`src/rtl/game_controller.sv`:
```
// Pong match sequencer: start/serve/play/point/over FSM with scores; optional PAUSE state when PAUSE_EN is defined.
// Latency: presses and misses are registered, so state reacts one clock after sampling; outputs are registered.
// Backpressure: none; frame_tick and buttons are sampled every clock and never stalled.
module game_controller #(
  parameter int WIN_SCORE   = 7,
  parameter int SERVE_DELAY = 60,
  parameter int LEFT_LIMIT  = 4,
  parameter int RIGHT_LIMIT = 636,
  parameter int BALL_SIZE   = 9
) (
  input  logic        CLOCK_25,
  input  logic        RESET_N,
  input  logic        frame_tick,
  input  logic [11:0] ball_x,
  input  logic        player_1_switch,
  input  logic        player_2_switch,
  output logic        ball_run,
  output logic        ball_reset,
  output logic        serve_left,
  output logic        paddle_enable,
  output logic [3:0]  score_1,
  output logic [3:0]  score_2,
  output logic [1:0]  winner,
  output logic [2:0]  state
);

  localparam int CW = (SERVE_DELAY < 1) ? 1 : $clog2(SERVE_DELAY + 1);
  localparam logic [CW-1:0] DELAY_C = CW'(SERVE_DELAY);
  localparam logic [3:0]    WIN_C   = 4'(WIN_SCORE);
  localparam logic [12:0]   LEFT_C  = 13'(LEFT_LIMIT);
  localparam logic [12:0]   RIGHT_C = 13'(RIGHT_LIMIT);
  localparam logic [12:0]   BALL_C  = 13'(BALL_SIZE);

  typedef enum logic [2:0] {
    S_IDLE  = 3'd0,
    S_SERVE = 3'd1,
    S_PLAY  = 3'd2,
    S_POINT = 3'd3,
    S_OVER  = 3'd4
`ifdef PAUSE_EN
    , S_PAUSE = 3'd5
`endif
  } state_t;

  state_t         state_q, state_d;
  logic           sw1_q, sw2_q;
  logic           press_q, press_d;
  logic           miss_l_q, miss_l_d;
  logic           miss_r_q, miss_r_d;
  logic           p2_scored_q, p2_scored_d;
  logic [CW-1:0]  cnt_q, cnt_d;
  logic [3:0]     score_1_q, score_1_d;
  logic [3:0]     score_2_q, score_2_d;
  logic [1:0]     winner_q, winner_d;
  logic           serve_left_q, serve_left_d;
  logic           ball_run_q, ball_run_d;
  logic           ball_reset_q, ball_reset_d;
  logic           paddle_enable_q, paddle_enable_d;

  // Simultaneous presses collapse into one event.
  always_comb begin
    press_d  = (player_1_switch & ~sw1_q) | (player_2_switch & ~sw2_q);
    miss_l_d = ({1'b0, ball_x} <= LEFT_C);
    miss_r_d = (({1'b0, ball_x} + BALL_C) >= RIGHT_C);
  end

  always_comb begin
    state_d      = state_q;
    cnt_d        = '0;
    p2_scored_d  = p2_scored_q;
    score_1_d    = score_1_q;
    score_2_d    = score_2_q;
    winner_d     = winner_q;
    serve_left_d = serve_left_q;

    case (state_q)
      S_IDLE: begin
        if (press_q) state_d = S_SERVE;
      end
      S_SERVE: begin
        cnt_d = cnt_q;
        if (cnt_q == DELAY_C) state_d = S_PLAY;
        else if (frame_tick) cnt_d = cnt_q + CW'(1);
      end
      S_PLAY: begin
        if (miss_l_q) begin
          state_d     = S_POINT;
          p2_scored_d = 1'b1;
        end else if (miss_r_q) begin
          state_d     = S_POINT;
          p2_scored_d = 1'b0;
        end
`ifdef PAUSE_EN
        else if (press_q) state_d = S_PAUSE;
`endif
      end
      S_POINT: begin
        // serve_left points at whoever just lost the rally.
        if (p2_scored_q) begin
          score_2_d    = score_2_q + 4'd1;
          serve_left_d = 1'b1;
          if (score_2_d == WIN_C) begin
            winner_d = 2'd2;
            state_d  = S_OVER;
          end else begin
            state_d = S_SERVE;
          end
        end else begin
          score_1_d    = score_1_q + 4'd1;
          serve_left_d = 1'b0;
          if (score_1_d == WIN_C) begin
            winner_d = 2'd1;
            state_d  = S_OVER;
          end else begin
            state_d = S_SERVE;
          end
        end
      end
      S_OVER: begin
        if (press_q) begin
          score_1_d    = 4'd0;
          score_2_d    = 4'd0;
          winner_d     = 2'd0;
          serve_left_d = 1'b0;
          state_d      = S_IDLE;
        end
      end
`ifdef PAUSE_EN
      S_PAUSE: begin
        if (press_q) state_d = S_PLAY;
      end
`endif
      default: state_d = S_IDLE;
    endcase
  end

  // Outputs are decoded from the next state so the registered copies line up with state_q.
  always_comb begin
    ball_reset_d    = 1'b0;
    ball_run_d      = 1'b0;
    paddle_enable_d = 1'b0;
    case (state_d)
      S_IDLE:  ball_reset_d = 1'b1;
      S_SERVE: begin
        ball_reset_d    = 1'b1;
        paddle_enable_d = 1'b1;
      end
      S_PLAY: begin
        ball_run_d      = 1'b1;
        paddle_enable_d = 1'b1;
      end
      S_POINT: paddle_enable_d = 1'b1;
      default: ;
    endcase
  end

  always_ff @(posedge CLOCK_25 or negedge RESET_N) begin
    if (!RESET_N) begin
      state_q         <= S_IDLE;
      sw1_q           <= 1'b0;
      sw2_q           <= 1'b0;
      press_q         <= 1'b0;
      miss_l_q        <= 1'b0;
      miss_r_q        <= 1'b0;
      p2_scored_q     <= 1'b0;
      cnt_q           <= '0;
      score_1_q       <= 4'd0;
      score_2_q       <= 4'd0;
      winner_q        <= 2'd0;
      serve_left_q    <= 1'b0;
      ball_run_q      <= 1'b0;
      ball_reset_q    <= 1'b1;
      paddle_enable_q <= 1'b0;
    end else begin
      state_q         <= state_d;
      sw1_q           <= player_1_switch;
      sw2_q           <= player_2_switch;
      press_q         <= press_d;
      miss_l_q        <= miss_l_d;
      miss_r_q        <= miss_r_d;
      p2_scored_q     <= p2_scored_d;
      cnt_q           <= cnt_d;
      score_1_q       <= score_1_d;
      score_2_q       <= score_2_d;
      winner_q        <= winner_d;
      serve_left_q    <= serve_left_d;
      ball_run_q      <= ball_run_d;
      ball_reset_q    <= ball_reset_d;
      paddle_enable_q <= paddle_enable_d;
    end
  end

  assign state         = state_q;
  assign ball_run      = ball_run_q;
  assign ball_reset    = ball_reset_q;
  assign paddle_enable = paddle_enable_q;
  assign serve_left    = serve_left_q;
  assign score_1       = score_1_q;
  assign score_2       = score_2_q;
  assign winner        = winner_q;

endmodule
```
`config.mk`:
```
export PLATFORM = ihp-sg13g2
export DESIGN_NAME = game_controller
export DESIGN_NICKNAME = d
export VERILOG_FILES = /design/src/rtl/game_controller.sv
export SDC_FILE = /design/constraint.sdc
export NUM_CORES = 1
export LEC_CHECK = 0
export BUFFER_PORTS_ARGS = -buffer_cell sg13g2_buf_4
export CAP_MARGIN = 20
export CORE_AREA = 20 20 115 118
export DETAILED_ROUTE_END_ITERATION = 8
export DIE_AREA = 0 0 135 138
export GPL_TIMING_DRIVEN = 0
export PLACE_DENSITY_LB_ADDON = 0.08
export SYNTH_ARGS = -nofsm -noshare
export SYNTH_HDL_FRONTEND = slang
export SYNTH_SLANG_ARGS = --single-unit
```
`constraint.sdc`:
```
create_clock -name CLOCK_25 -period 1.8 [get_ports CLOCK_25]
set_input_delay 0.18 -clock CLOCK_25 [delete_from_list [all_inputs] [get_ports CLOCK_25]]
set_output_delay 0.18 -clock CLOCK_25 [all_outputs]
set_load 0.05 [all_outputs]
```
==> impl_results.md, run 1 <==
- Critical path fanouts, max: 8
- Netlist area before placement: approximately 2600 sq um
- Data arrival at the endpoint of the critical path: 1240 ps
- Yosys top cell by area: dfrbpq_1
- Total vias in the final route: around 1100
- CTS clock-pin slew for the worst setup and hold paths: 40 ps
- Post-CTS Hold Buffers: 0
- All-layer global routing usage: just under 4%
- Critical register-to-register path endpoint: winner[0]$_DFFE_PN0P_
- Clk Latency, worst-skew pair: ~220 ps
- Worst Max-Slew Pin Slew: between 300 and 400 ps
- Power density cells: roughly 420 nW/um^2
- Number of placement rows: 25
- Initial standard-cell utilization of the core: slightly below 30%
- Detailed-routed wire length on Metal4: roughly 2 um
- Largest buffer count on any clock path: 2
- Final-report hold violation count: 0
- Final Max Tran Viols: 0
- CTS tree: done
- Setup TNS after final layout: 0 ps
- Count of cells resized by post-cts repair: 0
- Post-route cell area: about 3300 sq um
- F_max: a little under 0.9 GHz
- First-pass GRT wire length: between 7 and 8 mm
- Post-detailed-placement half-perimeter wirelength: between 3 and 4 mm
- Number of max-fanout violations in the final report: 0
- Length of the first detailed-routing pass in iterations: 4
- Reg-to-Reg Start: state[2]$_DFF_PN0_
- Die height: approximately 140 um
- Largest net degree at the start of global routing: 9
- Total clock buffers created by CTS: 9
- Instance area after placement: 3130 sq um
- Post-layout worst setup margin: approximately 660 ps
- Clock Tree Root: buf_4
- Synth cell count leaders: 29 x dfrbpq_1, 15 x inv_1, 15 x o21ai_1, 11 x nand2_1, 11 x nor2_1
- Layout Nets: 218
- Depth of the CTS H-tree: 3
- Proportion of layout cells with a drive suffix above 1: roughly a quarter
- Worst hold path type: in -> reg
- # Post-CTS Setup Buffers: 0
- Worst-case setup slack after placement: around 670 ps
- Routed wirelength normalized by instance count: about 24 um
- Library cell with the highest instance count after synthesis: dfrbpq_1
- Crit path capture type: register
- Critical Path RT: 1900 ps
- Layout overhead on the synthesized area: 25.6%
- Crit. Startpoint: state[2]$_DFF_PN0_
- Remaining routing DRC violations: 0
- RSZ-0062 raised after global routing: no
- Number of cells on the worst hold path: 1
- Maximum vdd drop: between 0.002 and 0.003 V
- Routed WL: around 5 mm
- Top-level I/O count: 34
- Max-Cap Viols: 0
- Outcome: complete, no violations
- Average size of a mapped cell: 17.3 sq um
- Count of clock tree sinks: 29
- Final setup viols: 0
- Detailed-routed wire length on Metal3: approximately 2.3 mm
- Relative slew slack: 84.9%
- Core Footprint: 8940 sq um
- Area contributors post-synth: dfrbpq_1 54%, o21ai_1 5.2%, nand3_1 3.5%, inv_1 3.1%, nand2_1 3.1%
- Final clock period utilization by the worst path: between 60% and 70%
- Metal2 WL: 2.58 mm
- Total grt overflow: 0
- Worst Hold Margin: 48.6 ps
- Sequential fraction of the synthesis area: between 50 and 60%
- Total Die Area: around 19000 sq um
- Period minus WS final: between 1000 and 1500 ps
- Inserted tap cell count: 0
- Weighted congestion at the end of routability-driven global placement: 0.544
- Net count after synthesis: around 170
- Yosys warning count: 1
- HP Start: player_1_switch
- Via-to-Cell Ratio: around 5.6
- Worst Path Class, Setup: reg -> reg
- Register-to-Register Setup Slack: between 600 and 700 ps
- Path depth of the worst reg2reg path: 6
- Top_reg_cell synth: dfrbpq_1
- Clk_skew: ~3.4 ps
- Count of antenna-violating nets left after detailed routing: 0
- Leakage power: 367 nW
- Endpoint of the worst hold-timing path: sw1_q$_DFF_PN0_
- Number of DRC markers after the initial detailed-route iteration: 28
- Number of antenna violations at the first check in global routing: 0
- Element type at the critical path start: register
- Gate count after technology mapping: around 150
- Vias in the first global route: approximately 1200
- Die outline width: around 140 um
- Seq cells post-synth: 29
- Share of the synthesized area in the top cell type: between 50% and 60%
- Post-synthesis cell type count: 28
- Ant. Diodes: 0
- PortBufs: 33
## cell type report
type / count / area [sq um]
plain buffers: 2 / 29.0
clock buffers: 9 / 131
clock inverters: 3 / 16.3
fillers: 588 / 5660
inverters: 16 / 92.5
multi-input cells: 104 / 1070
flip-flops and latches: 29 / 1420
repair buffers: 39 / 523
## stage by stage
step	utilization (%)	power [W]	std cells
2_1_floorplan	-	0.000998	151
3_3_place_gp	34.6	0.00104	184
3_5_place_dp	35.1	0.00105	190
4_1_cts	36.7	0.00139	202
5_1_grt	36.7	0.00144	202
6_report	36.7	0.00137	202
## registers in the layout (all words and copies together) (netlist names)
signal / count
ball_reset: 1
ball_run: 1
score_1: 4
sw2_q: 1
press_q: 1
winner: 2
miss_r_q: 1
state: 3
cnt_q: 6
p2_scored_q: 1
miss_l_q: 1
paddle_enable: 1
score_2: 4
serve_left: 1
sw1_q: 1
## worst max-delay path, cell delays in order (launching register included)
cell	delay, ps
dfrbpq_1	260
nand3b_1	110
buf_4	90
buf_1	160
inv_1	60
o21ai_1	120
mux2_1	220
## power by group
part / total, W / internal, W / switching [W]
combinational: 0.0000921 / 0.0000507 / 0.0000414
clock: 0.000340 / 0.000187 / 0.000152
sequential: 0.000943 / 0.000918 / 0.0000252
## worst max-delay path by stage
stage	slack, ps	end
finish	660	winner[0]$_DFFE_PN0P_
global placement	720	score_2[1]$_DFFE_PN0P_
global route	590	score_2[1]$_DFFE_PN0P_
CTS	660	winner[0]$_DFFE_PN0P_
floorplan	690	score_1[1]$_DFFE_PN0P_
detailed placement	670	score_2[2]$_DFFE_PN0P_
## per-layer routing
metal	vias up	share of wire, %	GRT usage [%]
Metal4	0	0.041	0
Metal5	-	0	0
Metal3	2	47	6.74
Metal2	496	52	9.35
Metal1	637	-	-
## logic make-up (layout without fill, tap and decap cells)
kind of cell	count (synthesis)	after routing	synth area share [%]
AND/OR/NAND/NOR	69	69	25.8
AO/OA/AOI/OAI	26	26	9.59
buffers and inverters	18	69	4.66
XOR/XNOR	5	5	2.78
flip-flops	29	29	54.4
multiplexers	4	4	2.78
## layout by cell type, fill, tap and decap left out, drive strengths merged
cell type  synthesis  routed
and2               5       5
nand2             11      11
nand3b             2       2
or2                2       2
xor2               3       3
nor3               6       6
nor2b              1       1
a21oi              6       6
inv               16      19
dfrbpq            29      29
nand3             10      10
xnor2              2       2
nand4              1       1
o21ai             15      15
or4                1       1
and3               2       2
nor2              11      11
mux2               4       4
buf                2      50
a21o               3       3
a22oi              2       2
nand2b             8       8
or3                3       3
nor4               6       6
(Power assumes the default switching activity.)
==> inputs of run 2 (changes only) <==
Clock period 1.8 ns to 0.9 ns, I/O delays scaled along.
==> impl_results.md, run 2 (synthesized netlist as in run 1, its figures left out) <==
- Register-to-Register Setup Slack: -70 ps (-730 ps)
- Largest net degree at the start of global routing: 9 (unchanged)
- Routed wirelength normalized by instance count: 22.3 um (-8.3%)
- Worst Path Class, Setup: reg -> reg
- CTS clock-pin slew for the worst setup and hold paths: 40 ps (about the same)
- Inserted tap cell count: 0 (unchanged)
- Kind of cell adding the most delay to the critical path: compound AO/OA/AOI/OAI gates
- Worst Max-Slew Pin Slew: 234 ps (-144 ps)
- Period minus WS final: 971 ps (-169 ps)
- Critical path buffers and inverters: 2 (-1)
- Top-level I/O count: 34 (unchanged)
- Final Max Tran Viols: 0 (unchanged)
- Final-report hold violation count: 0 (unchanged)
- Number of DRC markers after the initial detailed-route iteration: 32 (+14%)
- Layout overhead on the synthesized area: 39.7%
- Post-detailed-placement half-perimeter wirelength: 3.93 mm (+3.1%)
- Number of antenna violations at the first check in global routing: 0 (unchanged)
- Weighted congestion at the end of routability-driven global placement: 0.552 (+1.4%)
- Final clock period utilization by the worst path: 108% (+45 points)
- Power density cells: 786 nW/um^2 (+88%)
- Max-Cap Viols: 0 (unchanged)
- Clock Tree Root: buf_4
- PortBufs: 33 (unchanged)
- Top library cells by usage in the layout, fill and taps aside: 45 x buf_4, 29 x buf_1, 17 x inv_1, 15 x o21ai_1, 15 x dfrbpq_2
- F_max: 1.03 GHz (+17%)
- Failing checks: negative setup slack
- Core Footprint: 8940 sq um (unchanged)
- Relative slew slack: 90.7% (+5.8 points)
- Critical path fanouts, max: 4 (-4)
- Worst Hold Margin: 46.5 ps (-2.07 ps)
- Data arrival at the endpoint of the critical path: 1080 ps (-160 ps)
- First-pass GRT wire length: 8.57 mm (+11%)
- Count of antenna-violating nets left after detailed routing: 0 (unchanged)
- Clk Latency, worst-skew pair: 220 ps (about the same)
- Number of placement rows: 25 (unchanged)
- Final setup viols: 10 (+10)
- RSZ-0062 raised after global routing: yes
- Post-route cell area: 3650 sq um (+11%)
- Post-layout worst setup margin: -70.6 ps (-731 ps)
- Total grt overflow: 0 (unchanged)
- CTS tree: done
- Total vias in the final route: 1256 (+11%)
- Instance area after placement: 3150 sq um (+0.41%)
- Proportion of layout cells with a drive suffix above 1: 37.3% (+12 points)
- All-layer global routing usage: 4.26% (+0.29 points)
- Critical Path RT: 1010 ps (-890 ps)
- Ant. Diodes: 0 (unchanged)
- Count of clock tree sinks: 29 (unchanged)
- Maximum vdd drop: 0.00548 V (+86%)
- Die height: 138 um (unchanged)
- Slowest stage cell, crit path: dfrbpq_2
- Leakage power: 346 nW (-5.8%)
- Vias in the first global route: 1408 (+16%)
- Worst hold path type: in -> reg
- Clk_skew: 3.86 ps (+0.466 ps)
- Depth of the CTS H-tree: 3 (unchanged)
- Maximum single-stage delay on the critical path: 190 ps (-70 ps)
- Number of flip-flops in the largest register: 6 (unchanged)
- Number of max-fanout violations in the final report: 0 (unchanged)
- Total Die Area: 18600 sq um (unchanged)
- Most common cell after layout, fill and taps aside: buf_4
- Routed WL: 5.20 mm (+5.8%)
- Initial standard-cell utilization of the core: 29.2% (unchanged)
- Outcome: finished, violations left
- Length of the first detailed-routing pass in iterations: 2 (-2)
- Crit path capture type: register
- Most repeated library cell on the critical path: o21ai_1
- Cell-by-cell trace of the critical path: nand3b_1 -> buf_4 -> buf_1 -> o21ai_1 -> o21ai_1 -> mux2_1
- Total clock buffers created by CTS: 9 (unchanged)
- Element type at the critical path start: register
- Layout Nets: 245 (+12%)
- Die outline width: 135 um (unchanged)
- Via-to-Cell Ratio: 5.39 (-4.1%)
- Register bank with the most flops: cnt_q
- Largest buffer count on any clock path: 2 (unchanged)
- Remaining routing DRC violations: 0 (unchanged)
run 2: changes by cell type in the layout (fill, tap and decap cells not counted), sizes merged:
cell / change
buf: +29
dlygate4sd3: +2
run 2: final timing paths:
path,endpoint,from,cells after the start
worst max-delay path,score_2[1]$_DFFE_PN0P_,state[2]$_DFF_PN0_,6
worst max register to register,score_2[1]$_DFFE_PN0P_,state[2]$_DFF_PN0_,6
worst min-delay path,miss_r_q$_DFF_PN0_,ball_x[9],3
min in group asynchronous,cnt_q[3]$_DFFE_PN0P_,RESET_N,2
max in group asynchronous,winner[1]$_DFFE_PN0P_,RESET_N,3
worst min register to register,press_q$_DFF_PN0_,sw1_q$_DFF_PN0_,1
run 2: stage by stage:
stage | util [%] | worst slack [ps] | total power, W | std cells | TNS (ps)
after CTS | 40.2 | -68.8 | 0.00288 | 233 | -368
after detailed placement | 35.2 | -174 | 0.00210 | 189 | -1280
final | 40.8 | -70.6 | 0.00287 | 233 | -362
after global routing | 40.8 | -119 | 0.00298 | 233 | -1380
after global placement | 34.8 | -130 | 0.00209 | 184 | -953
after floorplan | - | -92.7 | 0.00200 | 151 | -296
run 2: report_power, final:
part / switching (W) / internal [W]
Combinational: 0.0000966 / 0.000118
Sequential: 0.0000532 / 0.00185
Clock: 0.000332 / 0.000424
Total: 0.000481 / 0.00239
run 2: what timing repair did:
item	CTS	global route
setup buffers	27	1
hold endpoints to repair	2	0
hold buffers	2	0
setup endpoints to repair	14	23
pin swaps	13	9
resized for setup	11	15
run 2: routing by layer:
layer   global-route usage (%)  vias to the layer above  wire length (um)
Metal1                       -                      699                 -
Metal2                    9.84                      555              2590
Metal3                    7.40                        2              2610
Metal4                       0                        0                 1
Metal5                       0                        -                 0
run 2: worst register-to-register path, stage delays in order, from the launching register on:
cell,delay (ps)
dfrbpq_2,190
nand3b_1,130
buf_4,110
buf_1,60
o21ai_1,160
o21ai_1,80
mux2_1,120
run 2: area by class of cell:
class                      count  area (sq um)
fill                         588          5290
sequential                    29          1450
multi-input combinational    104          1150
timing repair buffer          67           767
clock buffer                  13           160
inverter                      16          94.3
clock inverter                 3          16.3
buffer                         1          14.5
==> inputs of run 3 (changes only) <==
Settings changed: CORE_AREA 20 20 115 118 to 20 20 102 105, DIE_AREA 0 0 135 138 to 0 0 122 125, SETUP_SLACK_MARGIN set to 0.2.
==> impl_results.md, run 3 (synthesized netlist as in run 1, its figures left out) <==
- Power density cells: 744 nW/um^2 (-5.4%)
- Cell internal power dissipation: 0.00241 W (+0.80%)
- Number of placement rows: 21 (-16%)
- Final-report hold violation count: 0 (unchanged)
- Remaining routing DRC violations: 0 (unchanged)
- Via-to-Cell Ratio: 5.55 (+2.9%)
- Reg-to-Reg Start: state[2]$_DFF_PN0_
- Failing checks: negative setup slack
- HP Start: ball_x[9]
- Routed WL: 5.62 mm (+8.2%)
- Post-layout worst setup margin: -134 ps (-63.1 ps)
- Critical Path RT: 1000 ps (about the same)
- Crit. Startpoint: state[2]$_DFF_PN0_
- Count of clock tree sinks: 29 (unchanged)
- Ant. Diodes: 0 (unchanged)
- Detailed-routed wire length on Metal4: 117 um (+12000%)
- Most common cell after layout, fill and taps aside: buf_1
- Worst Max-Slew Pin Slew: 253 ps (+18.8 ps)
- Largest net degree at the start of global routing: 9 (unchanged)
- First-pass GRT wire length: 8.65 mm (+1.0%)
- All-layer global routing usage: 5.19% (+0.93 points)
- Outcome: finished, violations left
- Setup TNS after final layout: -1130 ps (-771 ps)
- Total Die Area: 15300 sq um (-18%)
- Top library cells by usage in the layout, fill and taps aside: 40 x buf_1, 39 x buf_4, 15 x o21ai_1, 15 x dfrbpq_2
- Clk_skew: 4.42 ps (+0.565 ps)
- Count of antenna-violating nets left after detailed routing: 0 (unchanged)
- Total grt overflow: 0 (unchanged)
- Core Footprint: 6480 sq um (-28%)
- Period minus WS final: 1030 ps (+63.1 ps)
- Share of power burned in the clock network: 25.9% (-0.5 points)
- Top-level I/O count: 34 (unchanged)
- Number of antenna violations at the first check in global routing: 0 (unchanged)
- Relative slew slack: 89.9% (-0.75 points)
- Logic pwr share: 8.7% (+1.2 points)
- Worst-case setup slack after placement: -224 ps (-50.3 ps)
- Overall power after layout: 0.00289 W (+0.71%)
- Data arrival at the endpoint of the critical path: 1130 ps (+50 ps)
- Critical path fanouts, max: 5 (+1)
- Final Max Tran Viols: 0 (unchanged)
- Proportion of layout cells with a drive suffix above 1: 38.4% (+1.1 points)
- CTS clock-pin slew for the worst setup and hold paths: 40 ps (about the same)
- Sequential group share of total power: 65.3% (-0.9 points)
- Worst Hold Margin: 59.2 ps (+12.7 ps)
- Crit path capture type: register
- RSZ-0062 raised after global routing: yes
- Metal2 WL: 2.88 mm (+11%)
- Post-detailed-placement half-perimeter wirelength: 3.72 mm (-5.4%)
- Maximum vdd drop: 0.00469 V (-15%)
- Max-Cap Viols: 0 (unchanged)
- Register bank with the most flops: cnt_q
- Initial standard-cell utilization of the core: 40.3% (+11 points)
- Die height: 125 um (-9.4%)
- Number of flip-flops in the largest register: 6 (unchanged)
- Element type at the critical path start: register
- Switching part of the total power: 16.7% (-0.072 points)
- Vias in the first global route: 1392 (-1.1%)
- Largest buffer count on any clock path: 2 (unchanged)
- Leakage power: 191 nW (-45%)
- Layout Nets: 262 (+6.9%)
- Worst hold path type: in -> reg
- Weighted congestion at the end of routability-driven global placement: 0.548 (-0.71%)
- Post-Route Utilization: 59.9% (+19 points)
- Final clock period utilization by the worst path: 115% (+7.0 points)
- CTS tree: done
- Total vias in the final route: 1387 (+10%)
- Routed wirelength normalized by instance count: 22.5 um (+0.86%)
- Inserted tap cell count: 0 (unchanged)
- PortBufs: 33 (unchanged)
- Total clock buffers created by CTS: 9 (unchanged)
- Clock Tree Root: buf_4
- Depth of the CTS H-tree: 3 (unchanged)
- Number of DRC markers after the initial detailed-route iteration: 47 (+47%)
- Length of the first detailed-routing pass in iterations: 4 (+2)
- Number of max-fanout violations in the final report: 0 (unchanged)
- Clk Latency, worst-skew pair: 210 ps (about the same)
- Psw: 0.000483 W (+0.28%)
- Layout overhead on the synthesized area: 48.7%
- Detailed-routed wire length on Metal3: 2.63 mm (+0.77%)
- Final setup viols: 15 (+5)
- F_max: 0.967 GHz (-6.1%)
- Top Layer Used: Metal4
- Die outline width: 122 um (-9.6%)
- Worst Path Class, Setup: reg -> reg
[run 3: cell count changes in the layout (fill, tap and decap cells not counted), moves of 3 or more]
cell	previous run	this run
buf_1	29	40
buf_8	0	9
buf_4	45	39
buf_2	5	8
inv_1	17	14
inv_2	1	4
[run 3: per-stage QoR]
stage	cells	cell area [sq um]
detailed placement	190	3170
floorplan	151	2640
global placement	184	3120
global route	250	3880
finish	250	3880
CTS	235	3690
[run 3: routing by layer]
metal   global-route usage, %  vias up
Metal2                   12.3      632
Metal1                      -      732
Metal3                   8.79       23
Metal4                      0        0
Metal5                      0        -
[run 3: cell type report]
class / count / area, sq um
buffer: 2 / 29.0
clock buffer: 13 / 160
sequential: 29 / 1450
clock inverter: 3 / 16.3
inverter: 16 / 99.8
timing repair buffer: 83 / 985
multi-input combinational: 104 / 1140
fill: 347 / 2590
[run 3: final timing paths]
check	to	slack, ps	cells after the start
max reg2reg	score_2[2]$_DFFE_PN0P_	-130	6
min in group asynchronous	state[2]$_DFF_PN0_	420	3
max in group asynchronous	p2_scored_q$_DFFE_PN0P_	380	3
min	miss_r_q$_DFF_PN0_	60	3
max	score_2[2]$_DFFE_PN0P_	-130	6
min reg2reg	press_q$_DFF_PN0_	270	1
[run 3: timing repair]
item | in CTS | in global routing
pin swaps | 13 | 5
endpoints found under the setup margin | 24 | 28
setup buffers | 27 | 15
gates resized for setup | 21 | 18
hold buffers | 2 | 0
hold endpoints to repair | 2 | 0
cloned | 0 | 0
[run 3: power by group through the flow]
stage	clock network, W	registers, W	logic [W]
6_report	0.000749	0.00189	0.000253
4_1_cts	0.000761	0.00189	0.000249
3_3_place_gp	0	0.00191	0.000181
2_1_floorplan	0	0.00191	0.0000945
3_5_place_dp	0	0.00191	0.000189
5_1_grt	0.000816	0.00189	0.000280
[run 3: critical path, cell delays in order, from the launching register on]
cell and delay (ps):
dfrbpq_2 190, nand3b_1 120, buf_4 110, buf_8 80, nor4_2 180, and3_1 180, a21o_1 70
